$ cat src/rtl/game_tile_writer_pkg.sv
// game_pkg: shared definitions for the game write stage and the display-side tile mapper.
//   state_t      - write-stage FSM encoding (2 bits)
//   N_TILES      - number of cursor slots on the 4x4 grid
//   TILE_ADDR    - slot -> frame-buffer address map, row-major, single source for both sides
//   RED/GREEN/BLUE/BLACK - RGB222 colour constants {R[1:0],G[1:0],B[1:0]}
package game_pkg;

  typedef enum logic [1:0] {
    StClear = 2'd0,
    StIdle  = 2'd1,
    StErase = 2'd2,
    StDraw  = 2'd3
  } state_t;

  localparam int unsigned N_TILES = 16;

  localparam logic [5:0] BLACK = 6'b000000;
  localparam logic [5:0] RED   = 6'b110000;
  localparam logic [5:0] GREEN = 6'b001100;
  localparam logic [5:0] BLUE  = 6'b000011;

  // Element 0 is the rightmost entry. Slots 0 and 12 deliberately share address 0.
  localparam logic [N_TILES-1:0][5:0] TILE_ADDR = {
    6'd63, 6'd24, 6'd15, 6'd0,
    6'd30, 6'd5,  6'd46, 6'd34,
    6'd17, 6'd52, 6'd12, 6'd1,
    6'd40, 6'd55, 6'd16, 6'd0
  };

  function automatic logic [5:0] tile_addr(input logic [3:0] slot);
    return TILE_ADDR[slot];
  endfunction

endpackage

$ cat src/rtl/game_tile_writer_if.sv
// game_tile_writer_if: frame-buffer write port plus busy status.
//   mem_px_addr - RAM write address (AW bits)
//   mem_px_data - RAM write data, RGB222 (DW bits)
//   px_wr       - write strobe, one word per cycle while high
//   busy        - writer is clearing/erasing/drawing
// master: driven by the writer; slave: seen by the RAM port / observer.
interface game_tile_writer_if #(
  parameter int unsigned AW = 6,
  parameter int unsigned DW = 6
);
  logic [AW-1:0] mem_px_addr;
  logic [DW-1:0] mem_px_data;
  logic          px_wr;
  logic          busy;

  modport master (
    output mem_px_addr,
    output mem_px_data,
    output px_wr,
    output busy
  );

  modport slave (
    input mem_px_addr,
    input mem_px_data,
    input px_wr,
    input busy
  );
endinterface

$ cat src/rtl/game_tile_writer_btn_debounce.sv
// btn_debounce: raw asynchronous button -> 2-flop synchronizer -> debounced level -> press pulse.
//   clk    - pixel clock
//   rst    - asynchronous reset, active-high (counter cleared, level 0)
//   btn    - raw button input, asynchronous
//   level  - debounced level, changes after DEB_CYCLES consecutive differing samples
//   press  - registered 1-cycle pulse on each rising edge of level
module btn_debounce #(
  parameter int unsigned DEB_CYCLES = 250000
) (
  input  logic clk,
  input  logic rst,
  input  logic btn,
  output logic level,
  output logic press
);
  localparam int unsigned CntW = $clog2(DEB_CYCLES + 1);

  logic            sync1_q, sync2_q;
  logic [CntW-1:0] cnt_q, cnt_d;
  logic            level_q, level_d;
  logic            press_q;

  always_ff @(posedge clk or posedge rst) begin
    if (rst) begin
      sync1_q <= 1'b0;
      sync2_q <= 1'b0;
    end else begin
      sync1_q <= btn;
      sync2_q <= sync1_q;
    end
  end

  // Counter only runs while the synced sample disagrees with the level; any agreeing
  // sample restarts it, so the level needs DEB_CYCLES disagreeing samples in a row.
  always_comb begin
    cnt_d   = '0;
    level_d = level_q;
    if (sync2_q != level_q) begin
      if (cnt_q == CntW'(DEB_CYCLES - 1)) begin
        level_d = sync2_q;
      end else begin
        cnt_d = cnt_q + 1'b1;
      end
    end
  end

  always_ff @(posedge clk or posedge rst) begin
    if (rst) begin
      cnt_q   <= '0;
      level_q <= 1'b0;
      press_q <= 1'b0;
    end else begin
      cnt_q   <= cnt_d;
      level_q <= level_d;
      press_q <= level_d & ~level_q;
    end
  end

  assign level = level_q;
  assign press = press_q;
endmodule

$ cat src/rtl/game_tile_writer.sv
// game_tile_writer: game-logic write stage for the display frame-buffer RAM.
// Clears all 2^AW words to BG_COLOR after reset, draws the cursor at slot 0, then moves the
// cursor over the 4x4 grid on debounced btnr/btnl presses (erase old tile, draw new tile).
//   clk     - 25 MHz pixel clock (same domain as the RAM write port)
//   rst     - asynchronous reset, active-high
//   btnr    - raw right button, asynchronous, active-high
//   btnl    - raw left button, asynchronous, active-high
//   wr_port - master side of game_tile_writer_if (mem_px_addr, mem_px_data, px_wr, busy)
// Build option: define GAME_TRAIL_EN to erase with TRAIL_COLOR (visited tiles leave a trail);
// otherwise erase uses BG_COLOR.
module game_tile_writer
  import game_pkg::*;
#(
  parameter int unsigned    AW           = 6,
  parameter int unsigned    DW           = 6,
  parameter int unsigned    DEB_CYCLES   = 250000,
  parameter logic [DW-1:0]  BG_COLOR     = 6'b000000,
  parameter logic [DW-1:0]  CURSOR_COLOR = 6'b110000,
  parameter logic [DW-1:0]  TRAIL_COLOR  = 6'b000011
) (
  input  logic                clk,
  input  logic                rst,
  input  logic                btnr,
  input  logic                btnl,
  game_tile_writer_if.master  wr_port
);

`ifdef GAME_TRAIL_EN
  localparam logic [DW-1:0] EraseColor = TRAIL_COLOR;
`else
  localparam logic [DW-1:0] EraseColor = BG_COLOR;
`endif

  logic press_r, press_l;
  logic level_r, level_l;

  btn_debounce #(.DEB_CYCLES(DEB_CYCLES)) u_deb_r (
    .clk   (clk),
    .rst   (rst),
    .btn   (btnr),
    .level (level_r),
    .press (press_r)
  );

  btn_debounce #(.DEB_CYCLES(DEB_CYCLES)) u_deb_l (
    .clk   (clk),
    .rst   (rst),
    .btn   (btnl),
    .level (level_l),
    .press (press_l)
  );

  // state_q names the write currently on the registered outputs; the next-state logic
  // therefore also computes the next registered output values.
  state_t        state_q, state_d;
  logic [AW:0]   clr_q, clr_d;     // MSB set once the last clear word has been issued
  logic [3:0]    cursor_q, cursor_d;
  logic [AW-1:0] addr_q, addr_d;
  logic [DW-1:0] data_q, data_d;
  logic          wr_q, wr_d;
  logic          busy_q, busy_d;

  always_comb begin
    state_d  = state_q;
    clr_d    = clr_q;
    cursor_d = cursor_q;
    addr_d   = addr_q;
    data_d   = data_q;
    wr_d     = 1'b0;
    busy_d   = 1'b1;
    unique case (state_q)
      StClear: begin
        wr_d = 1'b1;
        if (clr_q[AW]) begin
          addr_d  = AW'(tile_addr(cursor_q));
          data_d  = CURSOR_COLOR;
          state_d = StDraw;
        end else begin
          addr_d = clr_q[AW-1:0];
          data_d = BG_COLOR;
          clr_d  = clr_q + 1'b1;
        end
      end
      StIdle: begin
        busy_d = 1'b0;
        // Both pulses in the same cycle cancel out: no move, no write.
        if (press_r ^ press_l) begin
          wr_d     = 1'b1;
          busy_d   = 1'b1;
          addr_d   = AW'(tile_addr(cursor_q));
          data_d   = EraseColor;
          cursor_d = press_r ? cursor_q + 4'd1 : cursor_q - 4'd1;
          state_d  = StErase;
        end
      end
      StErase: begin
        wr_d    = 1'b1;
        addr_d  = AW'(tile_addr(cursor_q));
        data_d  = CURSOR_COLOR;
        state_d = StDraw;
      end
      StDraw: begin
        busy_d  = 1'b0;
        state_d = StIdle;
      end
      default: state_d = StClear;
    endcase
  end

  always_ff @(posedge clk or posedge rst) begin
    if (rst) begin
      state_q  <= StClear;
      clr_q    <= '0;
      cursor_q <= '0;
      addr_q   <= '0;
      data_q   <= '0;
      wr_q     <= 1'b0;
      busy_q   <= 1'b1;
    end else begin
      state_q  <= state_d;
      clr_q    <= clr_d;
      cursor_q <= cursor_d;
      addr_q   <= addr_d;
      data_q   <= data_d;
      wr_q     <= wr_d;
      busy_q   <= busy_d;
    end
  end

  assign wr_port.mem_px_addr = addr_q;
  assign wr_port.mem_px_data = data_q;
  assign wr_port.px_wr       = wr_q;
  assign wr_port.busy        = busy_q;
endmodule

$ cat src/flat_wrapper.sv
// flat-port wrapper written by rule: the top's interface ports become plain ports
module game_tile_writer_flat import game_pkg::*;
#(
  parameter int unsigned    AW           = 6,
  parameter int unsigned    DW           = 6,
  parameter int unsigned    DEB_CYCLES   = 250000,
  parameter logic [DW-1:0]  BG_COLOR     = 6'b000000,
  parameter logic [DW-1:0]  CURSOR_COLOR = 6'b110000,
  parameter logic [DW-1:0]  TRAIL_COLOR  = 6'b000011
)
  (clk, rst, btnr, btnl, wr_port_mem_px_addr, wr_port_mem_px_data, wr_port_px_wr, wr_port_busy);
  game_tile_writer_if #(.AW(AW), .DW(DW)) wr_port_i ();
  input  logic clk;
  input  logic rst;
  input  logic btnr;
  input  logic btnl;
  output wire logic [$bits(wr_port_i.mem_px_addr)-1:0] wr_port_mem_px_addr;
  output wire logic [$bits(wr_port_i.mem_px_data)-1:0] wr_port_mem_px_data;
  output wire logic [$bits(wr_port_i.px_wr)-1:0] wr_port_px_wr;
  output wire logic [$bits(wr_port_i.busy)-1:0] wr_port_busy;
  assign wr_port_mem_px_addr = wr_port_i.mem_px_addr;
  assign wr_port_mem_px_data = wr_port_i.mem_px_data;
  assign wr_port_px_wr = wr_port_i.px_wr;
  assign wr_port_busy = wr_port_i.busy;
  game_tile_writer #(.AW(AW), .DW(DW), .DEB_CYCLES(DEB_CYCLES), .BG_COLOR(BG_COLOR), .CURSOR_COLOR(CURSOR_COLOR), .TRAIL_COLOR(TRAIL_COLOR)) u_core (.clk(clk), .rst(rst), .btnr(btnr), .btnl(btnl), .wr_port(wr_port_i));
endmodule
$ cat config.mk
export PLATFORM = asap7
export DESIGN_NAME = game_tile_writer_flat
export DESIGN_NICKNAME = d
export VERILOG_FILES = /design/src/rtl/game_tile_writer_pkg.sv /design/src/rtl/game_tile_writer_if.sv /design/src/rtl/game_tile_writer_btn_debounce.sv /design/src/rtl/game_tile_writer.sv /design/src/flat_wrapper.sv
export SDC_FILE = /design/constraint.sdc
export NUM_CORES = 1
export LEC_CHECK = 0
export ABC_AREA = 1
export BUFFER_PORTS_ARGS = -buffer_cell BUFx2_ASAP7_75t_R
export CAP_MARGIN = 20
export CORE_ASPECT_RATIO = 0.7
export CORE_UTILIZATION = 50
export CORNER = WC
export DETAILED_ROUTE_END_ITERATION = 12
export PLACE_DENSITY_LB_ADDON = 0.2
export SETUP_SLACK_MARGIN = 5.0
export SLEW_MARGIN = 20
export SYNTH_ARGS = -nofsm -noshare
export SYNTH_HDL_FRONTEND = slang
export SYNTH_SLANG_ARGS = --single-unit
$ cat constraint.sdc
# times in ps, capacitances in fF
create_clock -name clk -period 620 [get_ports clk]
set_input_delay 93 -clock clk [delete_from_list [all_inputs] [get_ports clk]]
set_output_delay 93 -clock clk [all_outputs]
set_load 1 [all_outputs]
## Yosys cells after proc, flatten, opt, wreduce, memory -nomap -nowiden

Memories as Yosys holds them, arrays and structs flattened.
Index checks and enable logic that the tools add are counted.

| storage, ports and cells | value |
|---|---|
| register bits | 71 |
| ROM bits | 96 |
| input port bits | 4 |
| output and inout bits | 14 |
| word-level logic and storage cells | 70 |
| memories kept | 1 |

Memory list:

| memory | words | bits a word | read ports | clocked after memory_dff | wr ports | RTL line | source |
|---|---|---|---|---|---|---|---|
| (name not given) | 16 | 6 | 1 | 0 | 0 | game_tile_writer_pkg.sv:31 | `return TILE_ADDR[slot];` |

| cells by class | value |
|---|---|
| add/subtract/negate cells | 5 |
| order comparisons | 1 |
| equality and inequality tests | 9 |
| muxes and demuxes | 23 |
| bitwise gates (word level) | 6 |
| reduce and logical (&&, ||, !) cells | 7 |

Operators by type and width:

| cell | count |
|---|---|
| 18-bit 2-to-1 mux | 4 |
| 18-bit by 1-bit adder with 18-bit output, second input constant | 2 |
| 18-bit equality test, second input constant | 2 |
| 6-bit case mux with 3 select lines | 2 |
| 6-bit 2-to-1 mux | 5 |
| 2-bit case mux with 4 select lines | 1 |
| 2-bit AND reduction | 4 |
| 7-bit by 1-bit adder with 7-bit output, second input constant | 1 |
| 7-bit 2-to-1 mux | 1 |
| 4-bit by 5-bit < comparator with 1-bit output, second input constant | 1 |
| 1-bit 2-to-1 mux | 5 |
| 4-bit by 1-bit adder with 4-bit output, second input constant | 1 |
| 2-bit equality test, second input constant | 2 |
| 2-bit 2-to-1 mux | 2 |
| 4-bit 2-to-1 mux | 1 |
| 2-bit by 1-bit != test with 1-bit output, second input constant | 2 |
| 1-bit case mux with 2 select lines | 2 |
| 4-bit by 1-bit subtractor with 4-bit output, second input constant | 1 |
| 1-bit inverter | 3 |
| 3-bit nonzero test | 1 |
| 1-bit AND | 2 |
| 2-bit by 1-bit equality test with 1-bit output, second input constant | 1 |
| 2-bit zero test | 1 |
| 1-bit != test | 2 |
| 2 further kinds | 2 |

## Longest topological paths before layout

Gate-level depths: netlist (run 1).

| depth | value |
|---|---|
| word-level depth | 4 |
| mapped depth | 8 |
| mapped depth without buffers | 7 |

## Hierarchy

Synthesis (run 1) repeated with hierarchy kept, for this count alone.

| second synthesis, totals | value |
|---|---|
| cells, all modules | 426 |
| area, all modules | 59.763 µm² |

Modules (own cells, without submodules):

| module | times used | cells each | area an instance (µm²) | seq. area each (µm²) |
|---|---|---|---|---|
| btn_debounce | 2 | 128 | 18.196 | 8.340 |
| game_tile_writer | 1 | 170 | 23.372 | 8.340 |

## Worst setup path before layout (run 1)

No wires, ideal clock.

| timing path | value |
|---|---|
| kind | register to register |
| start point | reg u_core.state_q[1] |
| end point | reg u_core.clr_q[5] |
| setup time | 34.3 ps |
| arrival | 333.4 ps |
| required time | 585.7 ps |
| path slack | 252.3 ps |
| stages on the path, launching flop included | 7 |
| path buffers | 0 |
| clock period less this slack | 367.7 ps |
| path through | DFFASRHQNx1 NAND2x1 NOR2x2 NAND2x2 NOR2x1 AND2x2 XOR2x2 |

| on the way | value |
|---|---|
| longest elaborated chain between the ends | 2 |

Ends and longest elaborated chain:

| what | RTL line | source |
|---|---|---|
| start, declared | game_tile_writer.sv:55 | `state_t state_q, state_d;` |
| start signal, assigned | game_tile_writer.sv:112 | `state_q <= StClear;` |
| start signal, assigned | game_tile_writer.sv:120 | `state_q <= state_d;` |
| 2-bit zero test | game_tile_writer.sv:71 | `unique case (state_q)` |
| 2-bit AND reduction (no line) | -- |  |
| end signal, assigned | game_tile_writer.sv:121 | `clr_q <= clr_d;` |
| end, declared | game_tile_writer.sv:56 | `logic [AW:0] clr_q, clr_d;` |

Every way passes these cells.
A chain may end at the register's enable or synchronous reset.

## Final worst setup path (run 1)

| timing path | value |
|---|---|
| start point | reg u_core.u_deb_r.press_q (netlist: u_core.u_deb_r.press) |
| end point | reg u_core.data_q[4] (netlist: u_core.wr_port.mem_px_data[4]) |

| on the way | value |
|---|---|
| longest elaborated chain between the ends | 3 |

Ends and longest elaborated chain:

| what | RTL line | source |
|---|---|---|
| start, declared | game_tile_writer_btn_debounce.sv:21 | `logic press_q;` |
| start signal, assigned | game_tile_writer_btn_debounce.sv:55 | `press_q <= level_d & ~level_q;` |
| 1-bit bitwise XOR | game_tile_writer.sv:87 | `if (press_r ^ press_l) begin` |
| 2-bit by 1-bit != test with 1-bit output (no line) | -- |  |
| 2-bit AND reduction (no line) | -- |  |
| end signal, assigned | game_tile_writer.sv:124 | `data_q <= data_d;` |
| end, declared | game_tile_writer.sv:59 | `logic [DW-1:0] data_q, data_d;` |

Every way passes these cells.

==> impl_metrics.json, run 1 <==
{
  "slowest_delay_ps": 115,
  "arrival_ps": 503,
  "diodes": 0,
  "outcome": "finished, final reports clean",
  "io_buffers": 13,
  "clock_latency_ps": 92,
  "grt_pass1_vias": 3345,
  "synth_top_area_frac": 0.432,
  "pwr-share-seq": 0.426,
  "ys_ff_latch": 66,
  "htreeDepth": 3,
  "area_growth_pct": 12.4,
  "nNetsFinal": 497,
  "power_density_nw_per_um2": 2220,
  "syn_area_per_cell_um2": 0.141,
  "cts_buffers": 9,
  "cts_tree": "built",
  "dp_slack_ps": 209,
  "cts_root_buf": "BUFx4",
  "antenna_left": 0,
  "drtIter0Drc": 66,
  "synthCells": 409,
  "fin_crit_sh": 0.672,
  "yosysSeqAreaShare": 0.432,
  "combPwrFrac": 0.073,
  "final_max_slew_viol_count": 0,
  "overflow": 0,
  "cts_sinks": 66,
  "drc": 0,
  "grt_max_degree": 54,
  "tns_ps": 0,
  "io_pins": 18,
  "intPower_uw": 97.0,
  "grt_pass1_wl_um": 1510,
  "async_flop_share": 1.00,
  "globalRouteTotalUtil": 0.0710,
  "cp-start-kind": "flop",
  "die-area_um2": 163,
  "ir_worst_vdd_v": 0.000856,
  "firstDrtPassIters": 4,
  "cap_violations": 0,
  "drive_gt1_frac": 0.203,
  "r2r_cells": 4,
  "final-setup-viol-count": 0,
  "swShare": 0.322,
  "max_freq_mhz": 2400,
  "finalWirelength_um": 884,
  "place_congestion": 0.558,
  "dpl.hpwl_um": 669,
  "leakage_uw": 0.650,
  "core_region_area_um2": 114,
  "slew_headroom": 0.427,
  "crit_slowest_cell": "DFFASRHQNx1",
  "clockPowerShare": 0.501,
  "p_sw_uw": 46.5,
  "fin_skew_ps": 6.79,
  "crit_fanout": 12,
  "ctsLongestPathBuffers": 2,
  "ys_top_cells_by_area": "DFFASRHQNx1 43%, NAND2x1 8.3%, NOR2x1 6.5%, INVx1 4.3%, AOI21x1 4.2%",
  "routedWlPerCell_um": 1.57,
  "vias": 3489,
  "ctsResizeCount": 0,
  "floorplan.initialDensity": 0.507,
  "critPathRequiredTime_ps": 706,
  "fp.dieW_um": 14.9,
  "endpoint_kind": "flop",
  "yosysTopAreaCell": "DFFASRHQNx1",
  "crit_type": "flop to flop",
  "vias_per_cell": 6.19,
  "synthTopCellsByCount": "66 x DFFASRHQNx1, 57 x INVx1, 55 x NAND2x1",
  "worst_slew_pin_slew_ps": 183,
  "synth.most_common_cell": "DFFASRHQNx1",
  "synthesis.area_um2": 57.9,
  "period_minus_slack_ps": 417,
  "ys_types": 34,
  "ys.flop_type": "DFFASRHQNx1",
  "finalHoldViolations": 0,
  "hp-class": "input port to asynchronous set/reset pin",
  "rsz0062_at_grt": "no",
  "fp.dieH_um": 11.0,
  "yosysWarnings": 1,
  "crit_chain": "XOR2x2, AO21x1, INVx1, AO22x1",
  "clk_pin_slew_worst_paths_ps": 35,
  "rows": 33,
  "setup_slack_ps": 203
}
## layer usage
metal / track usage / up-vias / routed length [um]
M1: - / 1369 / -
M2: 0.164 / 1968 / 368
M3: 0.139 / 135 / 423
M4: 0.0266 / 17 / 77
M5: 0.0176 / 0 / 14
M6: 0 / 0 / 0
M7: 0 / - / 0
## power groups by stage
stage               sequential (uW)  clock (uW)  combinational [uW]
floorplan                      63.2           0                8.57
global placement               63.2           0                9.46
detailed placement             63.2           0                9.52
CTS                            61.4        73.5                9.72
global route                   61.4        76.6                11.3
finish                         61.4        72.2                10.5
## repair_timing
item | 4_1_cts | 5_1_grt
hold buffers | 2 | 0
hold endpoints to repair | 2 | 0
setup buffers | 0 | 0
## worst max-delay path, delay by kind of cell (launching register included)
family,cells,cell delay [ps]
AO/OA/AOI/OAI,2,161
XOR/XNOR,1,64
buffers and inverters,1,69
flip-flops,1,115
## kinds of logic after synthesis
| family | count (synthesis) | synth area share |
|---|---|---|
| buffers and inverters | 80 | 0.0731 |
| and+or+nand+nor | 183 | 0.330 |
| other | 2 | 0.00151 |
| DFF | 66 | 0.432 |
| AOI/OAI and AO/OA | 63 | 0.121 |
| xor gates and xnor gates | 15 | 0.0416 |
## cell usage in the layout, fill, tap and decap left out, types with 15 or more instances in the layout
cell	n
OAI21x1	19
INVx1	56
AOI21x1	21
NAND3x1	15
NAND2x1	55
DFFASRHQNx1	66
BUFx2	16
NOR2x1	43
TIEHIx1	66
AND3x1	21
## state kept, by name (all words and copies together) (netlist names)
name and flops:
u_core.u_deb_l.cnt_q 18, u_core.u_deb_r.cnt_q 18, u_core.clr_q 7, u_core.wr_port.mem_px_addr 6
u_core.cursor_q 4, u_core.state_q 2, u_core.u_deb_l.level 1, u_core.u_deb_l.press 1
u_core.u_deb_l.sync1_q 1, u_core.u_deb_l.sync2_q 1, u_core.u_deb_r.level 1, u_core.u_deb_r.press 1
u_core.u_deb_r.sync1_q 1, u_core.u_deb_r.sync2_q 1, u_core.wr_port.busy 1, u_core.wr_port.mem_px_data 1
u_core.wr_port.px_wr 1
## stage by stage
| step | std cells | hold WS (ps) | cell area (um2) | utilization | power [uW] |
|---|---|---|---|---|---|
| 6_report | 564 | 15.7 | 65.0 | 0.570 | 144 |
| 5_1_grt | 564 | 12.5 | 65.0 | 0.570 | 149 |
| 4_1_cts | 562 | 22.9 | 64.6 | 0.566 | 145 |
| 3_5_place_dp | 544 | 68.6 | 62.7 | 0.550 | 72.7 |
| 3_3_place_gp | 544 | 68.5 | 62.7 | 0.550 | 72.7 |
| 2_1_floorplan | 477 | 67.2 | 60.8 | - | 71.7 |
## cell type report
type,instances,area [um2]
tap,66,1.92
timing repair buffer,18,1.63
multi-input combinational,261,28.5
sequential,66,25.0
inverter,67,3.12
fill,644,49.0
clock inverter,5,0.423
clock buffer,11,1.33
tie,70,3.06
## path summary, 6_finish.rpt
path	slack (ps)	to	from
worst min register to register	64	u_core.u_deb_l.sync2_q	u_core.u_deb_l.sync1_q
max in group asynchronous	462	u_core.u_deb_r.cnt_q[11]	rst
worst max register to register	203	u_core.wr_port.mem_px_data[4]	u_core.u_deb_r.press
worst max-delay path	203	u_core.wr_port.mem_px_data[4]	u_core.u_deb_r.press
min in group clk	26	u_core.u_deb_r.sync1_q	btnr
worst min-delay path	16	u_core.cursor_q[3]	rst
No activity file was read; power rests on OpenSTA's default activity.
==> run 2: changes to the inputs <==
==> constraint.sdc (replaced) <==
# times in ps, capacitances in fF
create_clock -name clk -period 342 [get_ports clk]
set_input_delay 51.3 -clock clk [delete_from_list [all_inputs] [get_ports clk]]
set_output_delay 51.3 -clock clk [all_outputs]
set_load 1 [all_outputs]
==> impl_metrics.json, run 2 (synthesis gave the netlist of run 1 again) <==
{
  "grt_max_degree": 29,
  "htreeDepth": 3,
  "diodes": 0,
  "hp-class": "input port to asynchronous set/reset pin",
  "final_max_slew_viol_count": 0,
  "setup_slack_ps": -17.7,
  "critPathTopFamily": "simple AND/OR/NAND/NOR gates",
  "place_congestion": 0.539,
  "drtIter0Drc": 35,
  "crit_chain": "NOR2x2, NAND3x2, NOR2x2, AOI21x1, INVx3, AOI21x1",
  "cts_root_buf": "BUFx4",
  "place_area_um2": 69.7,
  "finalWirelength_um": 971,
  "io_buffers": 13,
  "cts_sinks": 66,
  "arrival_ps": 425,
  "fp.dieW_um": 14.9,
  "drive_gt1_frac": 0.375,
  "violations": "negative setup slack",
  "cp_num_buf_inv": 1,
  "fin_cells": 666,
  "io_pins": 18,
  "dp_slack_ps": -18.1,
  "rsz0062_at_grt": "yes",
  "final_common_cell": "BUFx2",
  "multi_input_area_um2": 29.7,
  "vias": 3890,
  "reg_top3": "u_core.u_deb_l.cnt_q (18), u_core.u_deb_r.cnt_q (18), u_core.clr_q (7)",
  "cp-start-kind": "flop",
  "clk_pin_slew_worst_paths_ps": 34,
  "globalRouteTotalUtil": 0.0774,
  "seq_area_um2": 25.0,
  "slew_headroom": 0.618,
  "worst_slew_pin_slew_ps": 122,
  "crit_slowest_cell": "DFFASRHQNx1",
  "num-fill-cells": 594,
  "fin_skew_ps": 6.38,
  "slowest_delay_ps": 106,
  "finalPower_uw": 260,
  "ir_worst_vdd_v": 0.00184,
  "grt_pass1_wl_um": 1650,
  "antenna_left": 0,
  "max_freq_mhz": 2780,
  "vias_per_cell": 5.84,
  "floorplan.initialDensity": 0.507,
  "dpl.hpwl_um": 767,
  "area_growth_pct": 29.4,
  "drc": 0,
  "cts_tree": "built",
  "rows": 33,
  "period_minus_slack_ps": 360,
  "grt_pass1_vias": 3637,
  "core_region_area_um2": 114,
  "power_density_nw_per_um2": 3470,
  "crit_type": "flop to flop",
  "firstDrtPassIters": 2,
  "final-setup-viol-count": 19,
  "overflow": 0,
  "cts_buffers": 9,
  "fin_area_um2": 74.9,
  "leakage_uw": 0.902,
  "cap_violations": 0,
  "outcome": "complete, but fails checks",
  "finalHoldViolations": 0,
  "nNetsFinal": 599,
  "ctsLongestPathBuffers": 2,
  "critPathRequiredTime_ps": 407,
  "fin_crit_sh": 1.05,
  "dp.cells": 626,
  "mostFrequentLayoutCells": "87 x BUFx2, 66 x DFFASRHQNx1, 66 x TIEHIx1",
  "endpoint_kind": "flop",
  "die-area_um2": 163,
  "fp.dieH_um": 11.0,
  "crit_fanout": 5,
  "routedWlPerCell_um": 1.46,
  "clock_latency_ps": 91
}
## run 2: changes by cell type in the layout (fill, tap and decap cells not counted), sizes merged
| cell | delta |
|---|---|
| INV | -2 |
| BUF | +104 |
## run 2: tightest hold or removal path, cell delays in order
cell,delay [ps]
BUFx2,23
BUFx2,29
INVx3,47
## run 2: path summary, 6_finish.rpt
path	start	to	slack [ps]	cells after the start
max in group asynchronous	rst	u_core.u_deb_r.cnt_q[7]	214	4
min in group clk	btnr	u_core.u_deb_r.sync1_q	10	3
max reg2reg	u_core.u_deb_r.cnt_q[1]	u_core.u_deb_r.cnt_q[17]	-18	6
min	rst	u_core.cursor_q[1]	7	3
max	u_core.u_deb_r.cnt_q[1]	u_core.u_deb_r.cnt_q[17]	-18	6
min reg2reg	u_core.u_deb_l.sync1_q	u_core.u_deb_l.sync2_q	67	1
## run 2: layer usage
metal / up-vias / track usage / wire, um
M1: 1571 / - / -
M2: 2166 / 0.188 / 420
M3: 137 / 0.148 / 469
M4: 16 / 0.0281 / 70
M5: 0 / 0.0145 / 11
M6: 0 / 0 / 0
M7: - / 0 / 0
## run 2: what timing repair did
action                                  4_1_cts  5_1_grt
endpoints found under the setup margin       30       44
resized for setup                            15       25
endpoints found under the hold margin        26        0
setup buffers                                12        8
hold buffers                                  5        0
pin swaps                                    23       19
gates cloned                                  0        1
## run 2: layout make-up
class                      instances  share of cell area
clock inverter                     3             0.00331
clock buffer                      13              0.0197
sequential                        66               0.334
multi-input combinational        261               0.396
inverter                          67              0.0426
timing repair buffer             120               0.137
tap                               66              0.0257
tie                               70              0.0409
## run 2: per-stage QoR
| step | hold slack (ps) | util | setup TNS (ps) |
|---|---|---|---|
| after global placement | 58.1 | 0.611 | -63.8 |
| final | 7.24 | 0.657 | -149 |
| after CTS | 7.43 | 0.643 | -75.7 |
| after floorplan | 32.4 | - | -83.4 |
| after global routing | 2.12 | 0.657 | -411 |
| after detailed placement | 58.2 | 0.611 | -112 |
## run 2: power by group
group | leakage (uW) | switching [uW] | internal, uW | total (uW)
Combinational | 0.740 | 14.7 | 6.43 | 21.8
Clock | 0.0291 | 63.3 | 63.8 | 127
Sequential | 0.132 | 1.45 | 109 | 111
==> run 3: changes to the inputs <==
--- a/config.mk
+++ b/config.mk
@@ -8,6 +8,8 @@
 export ABC_AREA = 1
 export BUFFER_PORTS_ARGS = -buffer_cell BUFx2_ASAP7_75t_R
 export CAP_MARGIN = 20
+export CELL_PAD_IN_SITES_DETAIL_PLACEMENT = 0
+export CELL_PAD_IN_SITES_GLOBAL_PLACEMENT = 1
 export CORE_ASPECT_RATIO = 0.7
 export CORE_UTILIZATION = 50
 export CORNER = WC
==> constraint.sdc (replaced) <==
# times in ps, capacitances in fF
create_clock -name clk -period 350 [get_ports clk]
set_input_delay 52.5 -clock clk [delete_from_list [all_inputs] [get_ports clk]]
set_output_delay 52.5 -clock clk [all_outputs]
set_load 1 [all_outputs]
==> impl_metrics.json, run 3 (synthesis gave the netlist of run 1 again) <==
{
  "cts_tree": "built",
  "finalPower_uw": 256,
  "endpoint_kind": "flop",
  "dr_wl_m4_um": 77,
  "place_congestion": 0.553,
  "mostFrequentLayoutCells": "94 x BUFx2, 66 x DFFASRHQNx1, 66 x TIEHIx1",
  "drive_gt1_frac": 0.367,
  "final_common_cell": "BUFx2",
  "final-setup-viol-count": 12,
  "vias_per_cell": 5.92,
  "die-area_um2": 163,
  "area_growth_pct": 28.0,
  "dp.cells": 620,
  "antenna_left": 0,
  "highest_layer": "M5",
  "fin_util": 0.649,
  "wl_m2_um": 425,
  "firstDrtPassIters": 3,
  "hp-class": "input port to flop",
  "diodes": 0,
  "routedWlPerCell_um": 1.48,
  "crit_fanout": 5,
  "globalRouteTotalUtil": 0.0777,
  "arrival_ps": 429,
  "drc": 0,
  "fin_crit_sh": 1.04,
  "nNetsFinal": 598,
  "setup_slack_ps": -14.2,
  "fp.dieH_um": 11.0,
  "io_buffers": 13,
  "max_freq_mhz": 2750,
  "critPathMostFrequentCell": "NOR2x1",
  "slowest_delay_ps": 130,
  "rows": 33,
  "period_minus_slack_ps": 364,
  "wl_m3_um": 475,
  "final_max_slew_viol_count": 0,
  "htreeDepth": 3,
  "vias": 3934,
  "cap_violations": 0,
  "fin_cells": 665,
  "overflow": 0,
  "cts_root_buf": "BUFx4",
  "cts_buffers": 9,
  "cp-start-kind": "flop",
  "clk_pin_slew_worst_paths_ps": 36,
  "rsz0062_at_grt": "yes",
  "critPathRequiredTime_ps": 415,
  "drtIter0Drc": 68,
  "power_density_nw_per_um2": 3460,
  "grt_pass1_wl_um": 1650,
  "cts_sinks": 66,
  "core_region_area_um2": 114,
  "cp_num_buf_inv": 0,
  "slew_headroom": 0.475,
  "reg_top3": "u_core.u_deb_l.cnt_q (18), u_core.u_deb_r.cnt_q (18), u_core.clr_q (7)",
  "grt_pass1_vias": 3681,
  "fp.dieW_um": 14.9,
  "grt_max_degree": 33,
  "violations": "negative setup slack",
  "ir_worst_vdd_v": 0.00186,
  "seq_area_um2": 25.0,
  "outcome": "complete, but fails checks",
  "dpl.hpwl_um": 757,
  "floorplan.initialDensity": 0.507,
  "ctsLongestPathBuffers": 2,
  "io_pins": 18,
  "fin_skew_ps": 6.68,
  "worst_slew_pin_slew_ps": 168,
  "crit_slowest_cell": "DFFASRHQNx1",
  "finalHoldViolations": 0,
  "multi_input_area_um2": 29.3,
  "finalWirelength_um": 986,
  "tns_ps": -103,
  "clock_latency_ps": 93,
  "critPathTopFamily": "simple AND/OR/NAND/NOR gates",
  "num-fill-cells": 598,
  "crit_chain": "NAND2x2, NOR2x1, NAND2x1, NOR2x1, AOI21x1, AND3x2",
  "leakage_uw": 0.871,
  "crit_type": "flop to flop"
}
## run 3: cell types whose count changed in the layout (fill, tap and decap cells not counted), moves of 2 or more
| cell | previous run | this run |
|---|---|---|
| INVx3 | 4 | 6 |
| BUFx2 | 87 | 94 |
| NAND2x2 | 15 | 12 |
| BUFx6f | 17 | 12 |
| BUFx3 | 17 | 13 |
| NAND2x1 | 44 | 47 |
## run 3: cell type report
type	count	area share
inverter	67	0.0433
clock inverter	5	0.00591
multi-input combinational	261	0.396
clock buffer	11	0.0175
sequential	66	0.338
tie	70	0.0414
tap	66	0.0260
timing repair buffer	119	0.132
## run 3: report_power, final
part / switching (uW) / internal, uW / total, uW
logic: 14.5 / 6.38 / 21.6
clock network: 67.3 / 59.0 / 126
registers: 1.43 / 107 / 108
total: 83.2 / 172 / 256
## run 3: final timing paths
kind / end / slack [ps] / cells past startpoint / startpoint
max in group asynchronous: u_core.u_deb_r.sync1_q / 212 / 4 / rst
setup reg to reg: u_core.u_deb_r.cnt_q[7] / -14 / 6 / u_core.u_deb_r.cnt_q[5]
hold / removal: u_core.u_deb_l.sync1_q / 10 / 3 / btnl
min in group asynchronous: u_core.u_deb_l.cnt_q[17] / 17 / 3 / rst
hold reg to reg: u_core.u_deb_l.sync2_q / 65 / 1 / u_core.u_deb_l.sync1_q
setup / recovery: u_core.u_deb_r.cnt_q[7] / -14 / 6 / u_core.u_deb_r.cnt_q[5]
## run 3: routing by layer
layer  GRT usage  vias to the layer above
M2         0.187                     2219
M7             0                        -
M1             -                     1570
M4        0.0300                       14
M5        0.0115                        0
M3         0.151                      131
M6             0                        0
## run 3: repair_timing
action	CTS	global route
hold buffers	5	0
hold endpoints to repair	30	0
resized for setup	13	18
endpoints found under the setup margin	27	37
setup buffers	10	14
pin swaps	10	16
cloned	0	0
## run 3: through the flow
stage	worst slack [ps]	hold WS (ps)	cell area (um2)
after floorplan	-17.7	33.6	61.0
after global placement	-9.76	59.3	68.9
after detailed placement	-14.2	59.6	68.9
after CTS	-5.43	7.19	72.3
after global routing	-28.1	1.88	74.0
final	-14.2	9.55	74.0
## run 3: tightest hold or removal path, stage by stage
cell and delay [ps]:
BUFx2 23, BUFx2 26, BUFx2 26
